This run uses the IHP SG13G2 PDK with a modified .lib file. The gates' delay, capacitance and power values were changed, so the results differ from those of the original IHP SG13G2. The other PDK files (.lef, .gds, wire RC) are unchanged.

$ cat src/rtl/pipeline_stall_ctrl_pkg.sv
// rtl/pipeline_stall_ctrl_pkg.sv - shared FSM encodings and drain default for the pipeline sequencer
package pipeline_stall_ctrl_pkg;

  localparam logic [2:0] ST_IDLE   = 3'd0;
  localparam logic [2:0] ST_RUN    = 3'd1;
  localparam logic [2:0] ST_STEP   = 3'd2;
  localparam logic [2:0] ST_DRAIN  = 3'd3;
  localparam logic [2:0] ST_HALTED = 3'd4;

  localparam int DEFAULT_DRAIN_CYCLES = 3;

  typedef enum logic [2:0] {
    S_IDLE   = ST_IDLE,
    S_RUN    = ST_RUN,
    S_STEP   = ST_STEP,
    S_DRAIN  = ST_DRAIN,
    S_HALTED = ST_HALTED
  } state_t;

endpackage

$ cat src/rtl/pipeline_stall_ctrl_sat_counter.sv
// rtl/pipeline_stall_ctrl_sat_counter.sv - saturating up-counter with enable
module sat_counter #(
  parameter int WIDTH = 32
) (
  input  logic             clk,
  input  logic             rst,
  input  logic             en,
  output logic [WIDTH-1:0] count
);

  always_ff @(posedge clk or posedge rst) begin
    if (rst) begin
      count <= '0;
    end else if (en && (count != '1)) begin
      count <= count + WIDTH'(1);
    end
  end

endmodule

$ cat src/rtl/pipeline_stall_ctrl.sv
// rtl/pipeline_stall_ctrl.sv - pipeline stall/flush/halt sequencer for the 5-stage pipeline
// STALL_COUNTER_EN adds the saturating stall-cycle counter; otherwise o_stall_count is 0.
module pipeline_stall_ctrl
  import pipeline_stall_ctrl_pkg::*;
#(
  parameter int DRAIN_CYCLES = DEFAULT_DRAIN_CYCLES,
  parameter int N_BITS_CNT   = 32
) (
  input  logic                  i_clock,
  input  logic                  i_reset,
  input  logic                  i_stall,
  input  logic                  i_flush_branch,
  input  logic                  i_halt_id,
  input  logic                  i_dbg_run,
  input  logic                  i_dbg_step,
  output logic                  o_pc_we,
  output logic                  o_ifid_we,
  output logic                  o_ifid_flush,
  output logic                  o_idex_bubble,
  output logic                  o_pipe_en,
  output logic                  o_halted,
  output logic [N_BITS_CNT-1:0] o_stall_count
);

  localparam int DW = (DRAIN_CYCLES > 1) ? $clog2(DRAIN_CYCLES) : 1;
  localparam logic [DW-1:0] DRAIN_LAST = DW'(DRAIN_CYCLES - 1);

  state_t        state, state_next;
  logic [DW-1:0] drain_cnt;
  logic          advancing;

  assign advancing = (state == S_RUN) || (state == S_STEP);

  always_ff @(posedge i_clock or posedge i_reset) begin
    if (i_reset) begin
      state     <= S_IDLE;
      drain_cnt <= '0;
    end else begin
      state     <= state_next;
      drain_cnt <= (state == S_DRAIN) ? drain_cnt + DW'(1) : '0;
    end
  end

  always_comb begin
    state_next    = state;
    o_pc_we       = 1'b0;
    o_ifid_we     = 1'b0;
    o_ifid_flush  = 1'b0;
    o_idex_bubble = 1'b0;
    o_pipe_en     = 1'b0;
    case (state)
      S_IDLE: begin
        if (i_dbg_run) begin
          state_next = S_RUN;
        end else if (i_dbg_step) begin
          state_next = S_STEP;
        end
      end
      S_RUN, S_STEP: begin
        o_pipe_en     = 1'b1;
        o_pc_we       = ~i_stall;
        o_ifid_we     = ~i_stall;
        o_idex_bubble = i_stall;
        o_ifid_flush  = i_flush_branch & ~i_stall;
        // HALT moves on into ID/EX while fetch is frozen and IF/ID is cleared
        if (i_halt_id && !i_stall) begin
          o_pc_we      = 1'b0;
          o_ifid_flush = 1'b1;
          state_next   = S_DRAIN;
        end else if (state == S_STEP) begin
          state_next = S_IDLE;
        end
      end
      S_DRAIN: begin
        o_ifid_flush  = 1'b1;
        o_idex_bubble = 1'b1;
        o_pipe_en     = 1'b1;
        if (drain_cnt == DRAIN_LAST) begin
          state_next = S_HALTED;
        end
      end
      S_HALTED: begin
        state_next = S_HALTED;
      end
      default: begin
        state_next = S_IDLE;
      end
    endcase
  end

  assign o_halted = (state == S_HALTED);

`ifdef STALL_COUNTER_EN
  sat_counter #(
    .WIDTH(N_BITS_CNT)
  ) u_stall_cnt (
    .clk  (i_clock),
    .rst  (i_reset),
    .en   (advancing & i_stall),
    .count(o_stall_count)
  );
`else
  assign o_stall_count = '0;
`endif

endmodule

$ cat config.mk
export PLATFORM = ihp-sg13g2
export DESIGN_NAME = pipeline_stall_ctrl
export DESIGN_NICKNAME = d
export VERILOG_FILES = /design/src/rtl/pipeline_stall_ctrl_pkg.sv /design/src/rtl/pipeline_stall_ctrl_sat_counter.sv /design/src/rtl/pipeline_stall_ctrl.sv
export SDC_FILE = /design/constraint.sdc
export NUM_CORES = 1
export LEC_CHECK = 0
export BUFFER_PORTS_ARGS = -buffer_cell sg13g2_buf_2
export CORE_AREA = 25 25 88 91
export DETAILED_ROUTE_END_ITERATION = 6
export DIE_AREA = 0 0 113 116
export LIB_FILES = /design/modified/sg13g2_stdcell_typ_1p20V_25C.lib
export SLEW_MARGIN = 40
export SYNTH_ARGS = -nofsm -noshare
export SYNTH_HDL_FRONTEND = slang
export SYNTH_HIERARCHICAL = 1
export SYNTH_SLANG_ARGS = --single-unit
$ cat constraint.sdc
create_clock -name i_clock -period 0.8 [get_ports i_clock]
set_input_delay 0.12 -clock i_clock [delete_from_list [all_inputs] [get_ports i_clock]]
set_output_delay 0.12 -clock i_clock [all_outputs]
set_load 0.01 [all_outputs]
$ cat ihp-sg13g2_excerpts/config.mk
# From ihp-sg13g2/config.mk (excerpt)
# The design's config.mk overrides what is set with ?=.
export DONT_USE_CELLS += \
sg13g2_lgcp_1 \
sg13g2_sighold \
sg13g2_slgcp_1 \
sg13g2_dfrbp_2
export CORE_MARGIN ?= 17.5
export PLACE_DENSITY ?= 0.65
export MIN_ROUTING_LAYER    ?= Metal2
export MAX_ROUTING_LAYER    ?= Metal5
$ cat ihp-sg13g2_excerpts/tech.lef
# From ihp-sg13g2/lef/sg13g2_tech.lef (excerpt)
LAYER Metal2
  TYPE ROUTING ;
  DIRECTION VERTICAL ;
  PITCH 0.48 ;
  WIDTH 0.20 ;
END Metal2
LAYER Metal3
  TYPE ROUTING ;
  DIRECTION HORIZONTAL ;
  PITCH 0.42 ;
  WIDTH 0.20 ;
END Metal3
LAYER Metal4
  TYPE ROUTING ;
  DIRECTION VERTICAL ;
  PITCH 0.48 ;
  WIDTH 0.20 ;
END Metal4
LAYER Metal5
  TYPE ROUTING ;
  DIRECTION HORIZONTAL ;
  PITCH 0.42 ;
  WIDTH 0.20 ;
END Metal5
# From ihp-sg13g2/lef/sg13g2_stdcell.lef (excerpt)
SITE CoreSite
  CLASS CORE ;
  SIZE 0.48 BY 3.78 ;
END CoreSite
$ cat ihp-sg13g2_excerpts/setRC.tcl
# From ihp-sg13g2/setRC.tcl (excerpt)
# Resistance in kohm and capacitance in pF, per um of wire. Final timing uses extracted values instead.
set_layer_rc -layer Metal2 -resistance 2.53519E-03 -capacitance 1.69121E-04
set_layer_rc -layer Metal3 -resistance 1.54329E-03 -capacitance 1.82832E-04
set_layer_rc -layer Metal4 -resistance 6.31424E-04 -capacitance 1.66454E-04
set_layer_rc -layer Metal5 -resistance 6.84051E-04 -capacitance 8.57431E-05
set_wire_rc -signal -resistance 2.07259E-03 -capacitance 1.73072E-04
set_wire_rc -clock -resistance 2.48603E-03 -capacitance 1.44812E-04
$ cat ihp-sg13g2_excerpts/modified/cells.lib
/* modified .lib: these are not the original PDK's values */
/* Excerpt of the modified library that the flow read. Cells: for some kinds of gate, the type with
   the most instances after synthesis of run 1. Some cells of the worst setup path after layout of
   run 1 are included. Delay tables are given for some arcs of that path, cut to the rows and
   columns near its slews and loads. Of an arc's conditions, only those that set its delay on the
   path are kept. The other tables are samples, cut to their first index points. Other cells,
   attributes and tables are omitted. */
/* /design/modified/sg13g2_stdcell_typ_1p20V_25C.lib (modified) */
library (sg13g2_stdcell_typ_1p20V_25C) {
  delay_model : table_lookup;
  capacitive_load_unit (1,pf);
  leakage_power_unit : "1pW";
  time_unit : "1ns";
  voltage_unit : "1V";
  input_threshold_pct_fall : 50;
  input_threshold_pct_rise : 50;
  nom_voltage : 1.2;
  output_threshold_pct_fall : 50;
  output_threshold_pct_rise : 50;
  slew_lower_threshold_pct_fall : 20;
  slew_lower_threshold_pct_rise : 20;
  slew_upper_threshold_pct_fall : 80;
  slew_upper_threshold_pct_rise : 80;
  power_lut_template (POWER_7x7ds1) {
    variable_1 : input_transition_time;
    variable_2 : total_output_net_capacitance;
  }
  lu_table_template (TIMING_DELAY_7x7ds1) {
    variable_1 : input_net_transition;
    variable_2 : total_output_net_capacitance;
  }
  power_lut_template (passive_POWER_7x1ds1) {
    variable_1 : input_transition_time;
  }
  cell (sg13g2_a21o_1) {
    area : 12.7008;
    pin (X) {
      direction : "output";
      function : "((A1*A2)+B1)";
      max_capacitance : 0.3;
      timing () {
        related_pin : "A1";
        timing_sense : positive_unate;
        timing_type : combinational;
        when : "!B1";
        cell_rise (TIMING_DELAY_7x7ds1) {
          index_1 ("0.0186, 0.0966");
          index_2 ("0.001, 0.0234, 0.039");
          values ( \
            "0.0953071, 0.178723, 0.230658", \
            "0.137639, 0.221202, 0.273112" \
          );
        }
      }
    }
    pin (A1) {
      direction : "input";
      capacitance : 0.00187513;
    }
    pin (A2) {
      direction : "input";
      capacitance : 0.00193706;
    }
    pin (B1) {
      direction : "input";
      capacitance : 0.00181582;
    }
  }
  cell (sg13g2_a221oi_1) {
    area : 14.5152;
    cell_leakage_power : 288.876;
    pin (Y) {
      direction : "output";
      function : "!((A1*A2)+(B1*B2)+C1)";
      max_capacitance : 0.3;
    }
    pin (A1) {
      direction : "input";
      capacitance : 0.00204692;
    }
    pin (A2) {
      direction : "input";
      capacitance : 0.0020717;
    }
    pin (B1) {
      direction : "input";
      capacitance : 0.00201793;
    }
    pin (B2) {
      direction : "input";
      capacitance : 0.00208421;
    }
    pin (C1) {
      direction : "input";
      capacitance : 0.00197057;
    }
  }
  cell (sg13g2_and2_1) {
    area : 9.072;
    cell_leakage_power : 240.818;
    pin (X) {
      direction : "output";
      function : "(A*B)";
      max_capacitance : 0.3;
      timing () {
        related_pin : "A";
        timing_sense : positive_unate;
        timing_type : combinational;
        cell_rise (TIMING_DELAY_7x7ds1) {
          index_1 ("0.0186, 0.0966, 0.174");
          index_2 ("0.001, 0.0234");
          values ( \
            "0.0603307, 0.122925", \
            "0.0896234, 0.153103", \
            "0.108846, 0.173077" \
          );
        }
      }
    }
    pin (A) {
      direction : "input";
      capacitance : 0.00239001;
    }
    pin (B) {
      direction : "input";
      capacitance : 0.00238395;
    }
  }
  cell (sg13g2_buf_1) {
    area : 7.2576;
    cell_leakage_power : 197.467;
    pin (X) {
      direction : "output";
      function : "A";
      max_capacitance : 0.3;
      timing () {
        related_pin : "A";
        timing_sense : positive_unate;
        timing_type : combinational;
        cell_rise (TIMING_DELAY_7x7ds1) {
          index_1 ("0.0186, 0.0966, 0.174");
          index_2 ("0.001, 0.0234");
          values ( \
            "0.0357846, 0.0830268", \
            "0.0597415, 0.107444", \
            "0.0747274, 0.122961" \
          );
        }
      }
      internal_power () {
        related_pin : "A";
        rise_power (POWER_7x7ds1) {
          index_1 ("0.0186, 0.0966");
          index_2 ("0.001, 0.0234, 0.039");
          values ( \
            "0.00428582, 0.00459332, 0.00458542", \
            "0.00408229, 0.00433433, 0.00439193" \
          );
        }
      }
    }
    pin (A) {
      direction : "input";
      capacitance : 0.00217285;
    }
  }
  cell (sg13g2_buf_2) {
    area : 9.072;
    pin (X) {
      direction : "output";
      function : "A";
      max_capacitance : 0.6;
      timing () {
        related_pin : "A";
        timing_sense : positive_unate;
        timing_type : combinational;
        cell_rise (TIMING_DELAY_7x7ds1) {
          index_1 ("0.0186, 0.0966, 0.174");
          index_2 ("0.001, 0.0468");
          values ( \
            "0.0403692, 0.0908654", \
            "0.067326, 0.118601", \
            "0.0847678, 0.137109" \
          );
        }
      }
    }
    pin (A) {
      direction : "input";
      capacitance : 0.00251449;
    }
  }
  cell (sg13g2_dfrbpq_1) {
    area : 48.9888;
    cell_leakage_power : 653.46;
    pin (Q) {
      direction : "output";
      function : "IQ";
      max_capacitance : 0.3;
    }
    pin (CLK) {
      direction : "input";
      capacitance : 0.00191108;
      internal_power () {
        rise_power (passive_POWER_7x1ds1) {
          index_1 ("0.0186, 0.0966, 0.174");
          values ( \
            "0.00773276, 0.00746235, 0.00748083" \
          );
        }
      }
    }
    pin (D) {
      direction : "input";
      capacitance : 0.000979538;
    }
    pin (RESET_B) {
      direction : "input";
      capacitance : 0.0035098;
    }
    ff (IQ,IQN) {
      clear : "RESET_B'";
      clocked_on : "CLK";
      next_state : "D";
    }
  }
  cell (sg13g2_dfrbpq_2) {
    area : 50.8032;
    pin (Q) {
      direction : "output";
      function : "IQ";
      max_capacitance : 0.6;
      timing () {
        related_pin : "CLK";
        timing_sense : non_unate;
        timing_type : rising_edge;
        cell_rise (TIMING_DELAY_7x7ds1) {
          index_1 ("0.0186, 0.0966");
          index_2 ("0.001, 0.0468");
          values ( \
            "0.177528, 0.2536", \
            "0.21733, 0.293392" \
          );
        }
      }
    }
    pin (CLK) {
      direction : "input";
      capacitance : 0.00191755;
    }
    pin (D) {
      direction : "input";
      capacitance : 0.000982063;
    }
    pin (RESET_B) {
      direction : "input";
      capacitance : 0.0035402;
    }
    ff (IQ,IQN) {
      clear : "RESET_B'";
      clocked_on : "CLK";
      next_state : "D";
    }
  }
  cell (sg13g2_inv_1) {
    area : 5.4432;
    cell_leakage_power : 143.647;
    pin (Y) {
      direction : "output";
      function : "!(A)";
      max_capacitance : 0.3;
      timing () {
        related_pin : "A";
        timing_sense : negative_unate;
        timing_type : combinational;
        cell_rise (TIMING_DELAY_7x7ds1) {
          index_1 ("0.0186, 0.0966, 0.174");
          index_2 ("0.001, 0.0234, 0.039");
          values ( \
            "0.0232381, 0.0959335, 0.144795", \
            "0.0450117, 0.143938, 0.194746", \
            "0.055889, 0.181964, 0.238698" \
          );
        }
      }
    }
    pin (A) {
      direction : "input";
      capacitance : 0.00246601;
    }
  }
  cell (sg13g2_nand2_1) {
    area : 7.2576;
    cell_leakage_power : 95.8698;
    pin (Y) {
      direction : "output";
      function : "!(A*B)";
      max_capacitance : 0.3;
      timing () {
        related_pin : "A";
        timing_sense : negative_unate;
        timing_type : combinational;
        cell_rise (TIMING_DELAY_7x7ds1) {
          index_1 ("0.0186, 0.0966, 0.174");
          index_2 ("0.001, 0.0234");
          values ( \
            "0.0218093, 0.0833859", \
            "0.0419574, 0.124332", \
            "0.0520121, 0.156776" \
          );
        }
      }
    }
    pin (A) {
      direction : "input";
      capacitance : 0.00230874;
    }
    pin (B) {
      direction : "input";
      capacitance : 0.0023825;
    }
  }
  cell (sg13g2_nor2b_1) {
    area : 9.072;
    cell_leakage_power : 162.823;
    pin (Y) {
      direction : "output";
      function : "!(A+!B_N)";
      max_capacitance : 0.3;
      timing () {
        related_pin : "B_N";
        timing_sense : positive_unate;
        timing_type : combinational;
        cell_rise (TIMING_DELAY_7x7ds1) {
          index_1 ("0.0186, 0.0966");
          index_2 ("0.001, 0.0234");
          values ( \
            "0.0697339, 0.197103", \
            "0.102266, 0.229875" \
          );
        }
      }
      internal_power () {
        related_pin : "B_N";
        rise_power (POWER_7x7ds1) {
          index_1 ("0.0186, 0.0966");
          index_2 ("0.001, 0.0234, 0.039");
          values ( \
            "0.00427852, 0.00444254, 0.00443083", \
            "0.00418083, 0.00439076, 0.00448263" \
          );
        }
      }
    }
    pin (A) {
      direction : "input";
      capacitance : 0.00228031;
    }
    pin (B_N) {
      direction : "input";
      capacitance : 0.00176743;
    }
  }
  cell (sg13g2_o21ai_1) {
    area : 9.072;
    cell_leakage_power : 287.473;
    pin (Y) {
      direction : "output";
      function : "!((A1+A2)*B1)";
      max_capacitance : 0.3;
      timing () {
        related_pin : "A1";
        timing_sense : negative_unate;
        timing_type : combinational;
        cell_rise (TIMING_DELAY_7x7ds1) {
          index_1 ("0.0186, 0.0966, 0.174");
          index_2 ("0.001, 0.0234, 0.039");
          values ( \
            "0.0655047, 0.219154, 0.324364", \
            "0.0934413, 0.250911, 0.356399", \
            "0.111606, 0.27809, 0.383963" \
          );
        }
      }
    }
    pin (A1) {
      direction : "input";
      capacitance : 0.0032704;
    }
    pin (A2) {
      direction : "input";
      capacitance : 0.00324038;
    }
    pin (B1) {
      direction : "input";
      capacitance : 0.00311334;
    }
  }
  cell (sg13g2_tielo) {
    area : 7.2576;
    cell_leakage_power : 122.638;
    pin (L_LO) {
      direction : "output";
      function : "0";
    }
  }
  cell (sg13g2_xnor2_1) {
    area : 14.5152;
    cell_leakage_power : 264.883;
    pin (Y) {
      direction : "output";
      function : "!(A^B)";
      max_capacitance : 0.3;
      timing () {
        related_pin : "A";
        timing_sense : non_unate;
        timing_type : combinational;
        cell_rise (TIMING_DELAY_7x7ds1) {
          index_1 ("0.0186, 0.0966, 0.174");
          index_2 ("0.001, 0.0234, 0.039");
          values ( \
            "0.0386212, 0.132355, 0.196206", \
            "0.0581758, 0.155194, 0.219304", \
            "0.0703235, 0.174921, 0.239585" \
          );
        }
      }
    }
    pin (A) {
      direction : "input";
      capacitance : 0.00404769;
    }
    pin (B) {
      direction : "input";
      capacitance : 0.00366358;
    }
  }
}
# results with the modified .lib
# Word-level counts from Yosys, hierarchy flattened
# Index checks and enable logic that the tools add are counted.
# totals
register_bits	5
input_bits	7
out_inout_bits	38
word_cells	33
# classes
n_addsub	1
eq_ne	8
muxes	14
bitwise	2
n_reduce_logical	6
# ops
operator	count
$mux W3	5
$pmux W3 S4	1
$eq A3 B2 Y1 const B	2
$ne A3 B3 Y1 const B	2
$mux W1	5
$pmux W1 S2	2
$eq A3 B1 Y1 const B	1
$eq A3 B3 Y1 const B	1
$logic_not A3 Y1	1
$reduce_and A3 Y1	1
$reduce_or A3 Y1	1
$add A2 B1 Y2 const B	1
$eq A2 B2 Y1 const B	1
$mux W2	1
$ne A2 B1 Y1 const B	1
$reduce_or A2 Y1	1
$and A1 B1 Y1	1
$logic_and A1 B1 Y1	1
$logic_not A1 Y1	1
$not A1 Y1	1

# Logic depth before layout (Yosys ltp)
# Gate-level depths: netlist of run 1.
# logic_depth
depth_word	4
mapped_depth	4
depth_no_buf	3

# Worst setup path before layout of run 1
# No wires, ideal clock.
# synth_timing
path_type	flip-flop to output port
startpoint	register state[0]
endpoint	output port o_pc_we
arrival_ps	620
t_required_ps	680
slack_ps	60
path_stages_with_launch	5
path_buffers	1
cell_sequence	dfrbpq_1 buf_8 xnor2_1 nor3_1 nor2b_1
# synth_via
elab_chain_cells	3
word_cells_on_any_way	4
classes_between	eq/ne (2); mux (1); reduce/logical (1)
# synth_lines
item	line_no	source
from (decl)	pipeline_stall_ctrl.sv:28	state_t state, state_next;
from (signal assigned)	pipeline_stall_ctrl.sv:39	state <= state_next;
$eq A3 B1 Y1 / $eq A3 B2 Y1 (equally long branches)	pipeline_stall_ctrl.sv:51	case (state)
$reduce_or A2 Y1 *	pipeline_stall_ctrl.sv:51	
$mux W1 *	pipeline_stall_ctrl.sv:51	
to (decl)	pipeline_stall_ctrl.sv:16	output logic o_pc_we,
# Mark *: on every way between the ends. The rest lies on a longest branch, timed or not.

# Final worst setup path of run 1
# layout_timing
startpoint	register state[1]
endpoint	output port o_ifid_flush
# layout_via
elab_chain_cells	3
word_cells_on_any_way	5
classes_between	eq/ne (3); mux (1); reduce/logical (1)
# layout_lines
item	line_no	source
$eq A3 B1 Y1 / $eq A3 B2 Y1 (equally long branches)	pipeline_stall_ctrl.sv:51	
$reduce_or A2 Y1	pipeline_stall_ctrl.sv:51	
$pmux W1 S2 *	pipeline_stall_ctrl.sv:51	
to (decl)	pipeline_stall_ctrl.sv:18	output logic o_ifid_flush,
# Marked as above.

# Use of the excerpt's cells after synthesis of run 1
# synth_cell_usage
lib_cell	count	total_area_um2
buf_1	32	232.2
nor2b_1	7	63.5
dfrbpq_1	5	244.9
a221oi_1	2	29.0
xnor2_1	2	29.0
a21o_1	2	25.4
and2_1	2	18.1
o21ai_1	2	18.1
nand2_1	2	14.5
inv_1	2	10.9
tielo	1	7.3
other types (7)	12	125.2
total	71	818.3

# Worst setup path after layout of run 1, arc by arc
# Extracted parasitics: loads include the wires, and delays are computed at the effective capacitance, not at the whole load.
# layout_path_start
path_type	flip-flop to output port
launch_clock_arrival_ns	0.0953
# layout_arcs
lib_cell	arc	edges	wire_delay_in_ns	input_transition_ns	load_cap_pF	arc_delay_ns
dfrbpq_2	CLK to Q	rise to rise	0.0000	0.0216	0.0202	0.2109
buf_1	A to X	rise to rise	0.0002	0.0565	0.0098	0.0661
nor2b_1	B_N to Y	rise to rise	0.0000	0.0355	0.0034	0.0902
a21o_1	A1 to X	rise to rise	0.0000	0.0523	0.0035	0.1228
buf_2	A to X	rise to rise	0.0000	0.0356	0.0141	0.0606
# layout_capture
arrival_ns	0.6466
t_required_ns	0.6800
slack_ns	0.0334

# results with the modified .lib
==> results.py, run 1 <==
metrics = {
    "status": {
        "status": "finished, final reports clean",
    },
    "global_routing": {
        "grt.overflow.total": 0,
        "antenna_found_initial": 0,
        "grt_pass1_wl_um": 3100,
        "grtUsageTotal_pct": 2.39,
        "grt_max_degree": 8,
        "grt_pass1_vias": 397,
    },
    "floorplan": {
        "initial_core_util_pct": 20.4,
        "core_area_um2": 4010,
        "rows": 17,
        "dieHeight_um": 116,
        "die_area_um2": 13100,
        "dieWidth_um": 113,
        "taps": 0,
        "io_pins": 45,
    },
    "pwr": {
        "p_per_area_nw_per_um2": 980,
        "worst_ir_drop_vdd_v": 0.00446,
        "netSwitchingFraction_pct": 36.2,
        "seqPwrFrac_pct": 39.0,
        "clockPowerShare_pct": 11.8,
        "switchingPower_w": 0.000361,
        "p_leak_nw": 391,
        "p_int_w": 0.000635,
        "p_comb_share_pct": 49.2,
    },
    "routing": {
        "wl_um": 2340,
        "drt-initial-drc-count": 15,
        "vias": 386,
        "dr.pass1.iters": 4,
        "via_per_inst": 4.20,
        "wl_per_cell_um": 25.4,
        "drc": 0,
        "ant_nets": 0,
    },
    "sta": {
        "setup_tns_ns": 0,
        "report.final.slew_viol_count": 0,
        "period_share_pct": 95.8,
        "timing.slew.headroom_pct": 91.9,
        "tightest_slew_ns": 0.204,
        "rsz0062_at_grt": "yes",
        "finalHoldViolCount": 0,
        "setup_ws_ns": 0.0334,
        "drv_fanout": 0,
        "fin_crit_ns": 0.767,
        "fmax_mhz": 1300,
        "fin_skew_ns": 0.000329,
        "finalSetupViolCount": 0,
    },
    "layout": {
        "stdcell_area_um2": 1020,
        "fillCellCount": 291,
        "fin_cells": 92,
        "area_growth_pct": 24.2,
        "nets": 100,
        "num_antenna_cells": 0,
        "drive_above_1_share_pct": 26.1,
    },
    "synth": {
        "syn_area_um2": 818,
        "synth_xor_area_share_pct": 3.55,
        "synth_comb_area_leader": "buffers and inverters",
        "synth-seq-cells": 5,
        "synth-simple-area-share_pct": 23.1,
        "synth-compound-area-share_pct": 9.98,
        "postSynthAreaPerCell_um2": 11.5,
        "synth_cell_types": 18,
        "yosysWarnings": 3,
        "yosysSeqAreaShare_pct": 29.9,
        "yosys-mux-area-fraction_pct": 0,
        "syn_inst": 71,
    },
    "clock_tree": {
        "cts_buffer_depth": 2,
        "cts_max_level": 1,
        "clkTransAtPathRegs_ns": 0.02,
        "cts_root_buffer": "buf_2",
        "cts_hold_buf": 0,
        "worstSkewPairLatency_ns": 0.10,
        "cts_buffers": 3,
        "cts_tree": "done",
        "clkSinkCount": 5,
    },
    "placement": {
        "dpl_cell_area_um2": 925,
        "dp_hpwl_um": 2050,
        "placedCellCount": 85,
        "portBuffers": 12,
        "gp_congestion": 0.529,
        "pre_cts_ws_ns": 0.0627,
    },
    "worst_setup_path": {
        "path_max_fanout": 6,
        "critPathRequiredTime_ns": 0.68,
        "cp_slowest_cell": "dfrbpq_2",
        "cp_cell_sequence": "buf_1 > nor2b_1 > a21o_1 > buf_2",
        "setup.worst_path.class": "reg -> out",
        "cp.arrival_ns": 0.65,
        "crit_path_max_incr_delay_ns": 0.21,
        "cp-start-kind": "flop",
        "worstSetupEndpointType": "output port",
    },
    "min_path": {
        "hp-class": "in -> reg",
    },
    "flow_run": {
        "drv_cap": 0,
    },
}
cells in the final DEF, fill, tap and decap left out, drive strengths merged:
| cell type | n |
|---|---|
| xnor2 | 2 |
| nand2 | 2 |
| o21ai | 2 |
| nor3 | 4 |
| a21oi | 1 |
| nor2 | 4 |
| nand2b | 1 |
| a21o | 2 |
| nor2b | 7 |
| buf | 23 |
| nor4 | 1 |
| dfrbpq | 5 |
| inv | 2 |
| and2 | 2 |
| tielo | 32 |
| a221oi | 2 |
synth_stat cells:
library cell / n / area share [%]
and2_1: 2 / 2.2
o21ai_1: 2 / 2.2
a21oi_1: 1 / 1.1
nor3_1: 3 / 3.3
buf_8: 1 / 2.9
nand2b_1: 1 / 1.1
nor2_1: 4 / 3.5
a21o_1: 2 / 3.1
buf_1: 32 / 28
inv_1: 2 / 1.3
a221oi_1: 2 / 3.5
nor4_1: 1 / 1.3
nor2b_1: 7 / 7.8
nand2_1: 2 / 1.8
nor3_2: 1 / 2.0
xnor2_1: 2 / 3.5
dfrbpq_1: 5 / 30
tielo: 1 / 0.89
per-layer routing:
metal   vias to the layer above  wire (um)  global-route usage (%)
Metal1                      210          -                       -
Metal2                      176       1240                    5.94
Metal3                        0       1100                    3.81
Metal4                        0          0                       0
Metal5                        -          0                       0
power by group through the flow:
| stage | clock network [W] | registers, W | logic (W) |
|---|---|---|---|
| 2_1_floorplan | 0 | 0.000371 | 0.000321 |
| 3_3_place_gp | 0 | 0.000377 | 0.000413 |
| 3_5_place_dp | 0 | 0.000380 | 0.000425 |
| 4_1_cts | 0.000118 | 0.000385 | 0.000434 |
| 5_1_grt | 0.000138 | 0.000399 | 0.000560 |
| 6_report | 0.000117 | 0.000389 | 0.000490 |
through the flow:
step / power [W] / hold slack, ns / util, %
6_report: 0.000996 / 0.215 / 25.3
3_5_place_dp: 0.000806 / 0.290 / 23.1
4_1_cts: 0.000937 / 0.215 / 24.3
2_1_floorplan: 0.000692 / 0.242 / -
5_1_grt: 0.00110 / 0.229 / 25.3
3_3_place_gp: 0.000790 / 0.280 / 23.1
what timing repair did:
action | 4_1_cts | 5_1_grt
setup endpoints to repair | 2 | 4
resized for setup | 3 | 5
setup buffers | 0 | 3
pin swaps | 0 | 3
area by class of cell:
class / instances / area [um^2] / share of cell area, %
clock buffer: 4 / 34.5 / 3.39
inverter: 2 / 12.7 / 1.25
multi-input combinational: 30 / 327 / 32.1
sequential: 5 / 250 / 24.6
tie: 32 / 232 / 22.9
timing repair buffer: 19 / 160 / 15.7
critical path, delay by kind of cell (launching register included):
kind / cells / cell delay, ns
compound gates: 1 / 0.12
buf+inv: 2 / 0.13
flops: 1 / 0.21
simple gates: 1 / 0.09
path summary, 6_finish.rpt:
check / startpoint / to / slack, ns / cells past startpoint
hold reg to reg: drain_cnt[0] / drain_cnt[0] / 0.29 / 1
max in group asynchronous: i_reset / state[2] / 0.50 / 2
setup reg to reg: state[0] / state[1] / 0.08 / 3
setup / recovery: state[1] / o_ifid_flush / 0.03 / 4
min in group asynchronous: i_reset / state[1] / 0.28 / 2
hold / removal: i_dbg_run / state[0] / 0.21 / 3
kinds of logic (layout without fill, tap and decap cells):
kind of cell | Yosys count | in the layout
buffers and inverters | 35 | 25
AOI/OAI and AO/OA | 7 | 7
other | 1 | 32
xor gates and xnor gates | 2 | 2
DFF | 5 | 5
and+or+nand+nor | 21 | 21
flip-flops by register name, summed over array words and instances, names as in the netlist:
register   count
drain_cnt      2
state          3
Power figures use the tool's default switching activity.
==> run 2: changes to the inputs <==
--- a/config.mk
+++ b/config.mk
@@ -5,7 +5,7 @@
 export SDC_FILE = /design/constraint.sdc
 export NUM_CORES = 1
 export LEC_CHECK = 0
-export BUFFER_PORTS_ARGS = -buffer_cell sg13g2_buf_2
+export BUFFER_PORTS_ARGS = -buffer_cell sg13g2_buf_1
 export CORE_AREA = 25 25 88 91
 export DETAILED_ROUTE_END_ITERATION = 6
 export DIE_AREA = 0 0 113 116
@@ -13,5 +13,4 @@
 export SLEW_MARGIN = 40
 export SYNTH_ARGS = -nofsm -noshare
 export SYNTH_HDL_FRONTEND = slang
-export SYNTH_HIERARCHICAL = 1
 export SYNTH_SLANG_ARGS = --single-unit
# results with the modified .lib
==> results.py, run 2 <==
metrics = {
    "clock_tree": {
        "clkTransAtPathRegs_ns": 0.02,
        "worstSkewPairLatency_ns": 0.10,
        "cts_tree": "done",
        "cts_buffer_depth": 2,
        "cts_hold_buf": 0,
        "cts_buffers": 3,
        "clkSinkCount": 5,
        "cts_root_buffer": "buf_2",
        "cts_max_level": 1,
    },
    "worst_setup_path": {
        "timing.reg2reg.setup_slack_ns": 0.08,
        "r2r_start": "state[0]",
        "critPathRequiredTime_ns": 0.68,
        "cp_slowest_cell": "dfrbpq_2",
        "cp.buffers_inverters": 1,
        "worstReg2RegEnd": "state[1]",
        "path_max_fanout": 7,
        "cp.arrival_ns": 0.66,
        "cp_cell_sequence": "xnor2_1 > nor3_2 > nor2b_2 > buf_2",
        "worstRegToRegCells": 3,
        "crit_path_max_incr_delay_ns": 0.21,
        "crit_family": "simple AND/OR/NAND/NOR gates",
        "setup.worst_path.class": "reg -> out",
        "worstSetupEndpointType": "output port",
        "cp-start-kind": "flop",
    },
    "routing": {
        "dr.pass1.iters": 4,
        "drc": 0,
        "via_per_inst": 3.80,
        "wl_per_cell_um": 24.1,
        "wl_um": 2200,
        "drt-initial-drc-count": 31,
        "ant_nets": 0,
        "vias": 346,
    },
    "layout": {
        "final_common_cell": "tielo",
        "largest_reg_flops": 3,
        "fillCellCount": 298,
        "largestRegisters": "state x3, drain_cnt x2",
        "multi_input_area_um2": 325,
        "final_cell_mix": "32 x tielo, 16 x buf_1, 6 x buf_2",
        "top_register": "state",
        "area_growth_pct": 21.1,
        "final-seq-area_um2": 250,
        "nets": 99,
        "num_antenna_cells": 0,
        "stdcell_area_um2": 991,
        "drive_above_1_share_pct": 16.5,
        "fin_cells": 91,
        "final_util_pct": 24.7,
    },
    "floorplan": {
        "core_area_um2": 4010,
        "io_pins": 45,
        "dieWidth_um": 113,
        "taps": 0,
        "dieHeight_um": 116,
        "initial_core_util_pct": 20.4,
        "rows": 17,
        "die_area_um2": 13100,
    },
    "sta": {
        "fin_crit_ns": 0.778,
        "rsz0062_at_grt": "yes",
        "fin_skew_ns": 0.00126,
        "report.final.slew_viol_count": 0,
        "finalSetupViolCount": 0,
        "setup_tns_ns": 0,
        "fmax_mhz": 1280,
        "tightest_slew_ns": 0.161,
        "period_share_pct": 97.3,
        "timing.slew.headroom_pct": 93.6,
        "drv_fanout": 0,
        "finalHoldViolCount": 0,
    },
    "synth": {
        "postSynthAreaPerCell_um2": 11.5,
        "syn_inst": 71,
        "yosysSeqAreaShare_pct": 29.9,
        "syn_area_um2": 818,
        "synth_common_cells": "32 x buf_1, 7 x nor2b_1, 5 x dfrbpq_1",
        "yosysWarnings": 1,
        "yosysTopAreaCell": "dfrbpq_1",
        "synth-seq-cells": 5,
        "synth_cell_types": 18,
        "synth_flop_cell": "dfrbpq_1",
        "post-synth-top-count-cell": "buf_1",
        "synth.area.top_cells": "dfrbpq_1 30%, buf_1 28%, nor2b_1 7.8%",
        "yosysTopAreaCellShare_pct": 29.9,
    },
    "global_routing": {
        "grt_pass1_wl_um": 3050,
        "grt_pass1_vias": 403,
        "grtUsageTotal_pct": 2.29,
        "grt_max_degree": 8,
        "grt.overflow.total": 0,
        "antenna_found_initial": 0,
    },
    "placement": {
        "portBuffers": 12,
        "placedCellCount": 86,
        "dpl_cell_area_um2": 911,
        "dp_hpwl_um": 1990,
        "gp_congestion": 0.539,
    },
    "status": {
        "status": "finished, final reports clean",
    },
    "pwr": {
        "worst_ir_drop_vdd_v": 0.00338,
        "p_leak_nw": 392,
        "p_per_area_nw_per_um2": 967,
    },
    "min_path": {
        "whs_endpoint": "state[0]",
        "holdPathStages": 3,
        "min_from": "i_dbg_run",
        "hp-class": "in -> reg",
    },
    "flow_run": {
        "drv_cap": 0,
    },
}
run 2: timing repair:
item	in CTS	in global routing
pin swaps	0	4
gates resized for setup	4	7
setup endpoints to repair	2	4
cloned	0	0
setup buffers	0	1
run 2: tightest hold or removal path, cell delays in order:
cell	delay, ns
buf_1	0.04
nor3_1	0.03
nor2b_1	0.04
run 2: cell type report:
| type | count | area share (%) |
|---|---|---|
| tie | 32 | 23.4 |
| timing repair buffer | 18 | 13.7 |
| clock buffer | 4 | 3.48 |
| inverter | 2 | 1.28 |
| multi-input combinational | 30 | 32.8 |
| sequential | 5 | 25.3 |
run 2: metal layers:
metal | wire [um] | global-route usage (%) | share of wire (%) | vias to the layer above
Metal5 | 0 | 0 | 0 | -
Metal4 | 0 | 0 | 0 | 0
Metal3 | 1030 | 4.14 | 47 | 0
Metal2 | 1160 | 5.10 | 53 | 137
Metal1 | - | - | - | 209
run 2: worst max-delay path by stage:
stage	slack [ns]	cells past startpoint	from	to
3_5_place_dp	0.05	3	state[0]	state[1]
2_1_floorplan	0.06	4	state[0]	o_pc_we
5_1_grt	-0.02	4	state[0]	o_pc_we
6_report	0.02	4	state[0]	o_pc_we
4_1_cts	0.004	4	state[0]	o_ifid_flush
3_3_place_gp	0.07	3	state[0]	state[1]
run 2: power breakdown:
part	switching [W]	total (W)	internal, W
combinational	0.000231	0.000456	0.000226
clock	0.0000506	0.000116	0.0000655
sequential	0.0000543	0.000385	0.000331
run 2: cells by family (layout without fill, tap and decap cells):
family | after synthesis | count (layout) | synth area share [%]
buffers and inverters | 35 | 24 | 32.6
and+or+nand+nor | 21 | 21 | 23.1
AOI/OAI and AO/OA | 7 | 7 | 9.98
DFF | 5 | 5 | 29.9
other | 1 | 32 | 0.887
xor gates and xnor gates | 2 | 2 | 3.55
run 2: stage by stage:
step	hold WS, ns	power [W]	worst slack [ns]
6_report	0.215	0.000958	0.0216
5_1_grt	0.225	0.00106	-0.0210
4_1_cts	0.217	0.000921	0.00406
3_5_place_dp	0.290	0.000778	0.0456
3_3_place_gp	0.282	0.000769	0.0668
2_1_floorplan	0.242	0.000692	0.0604
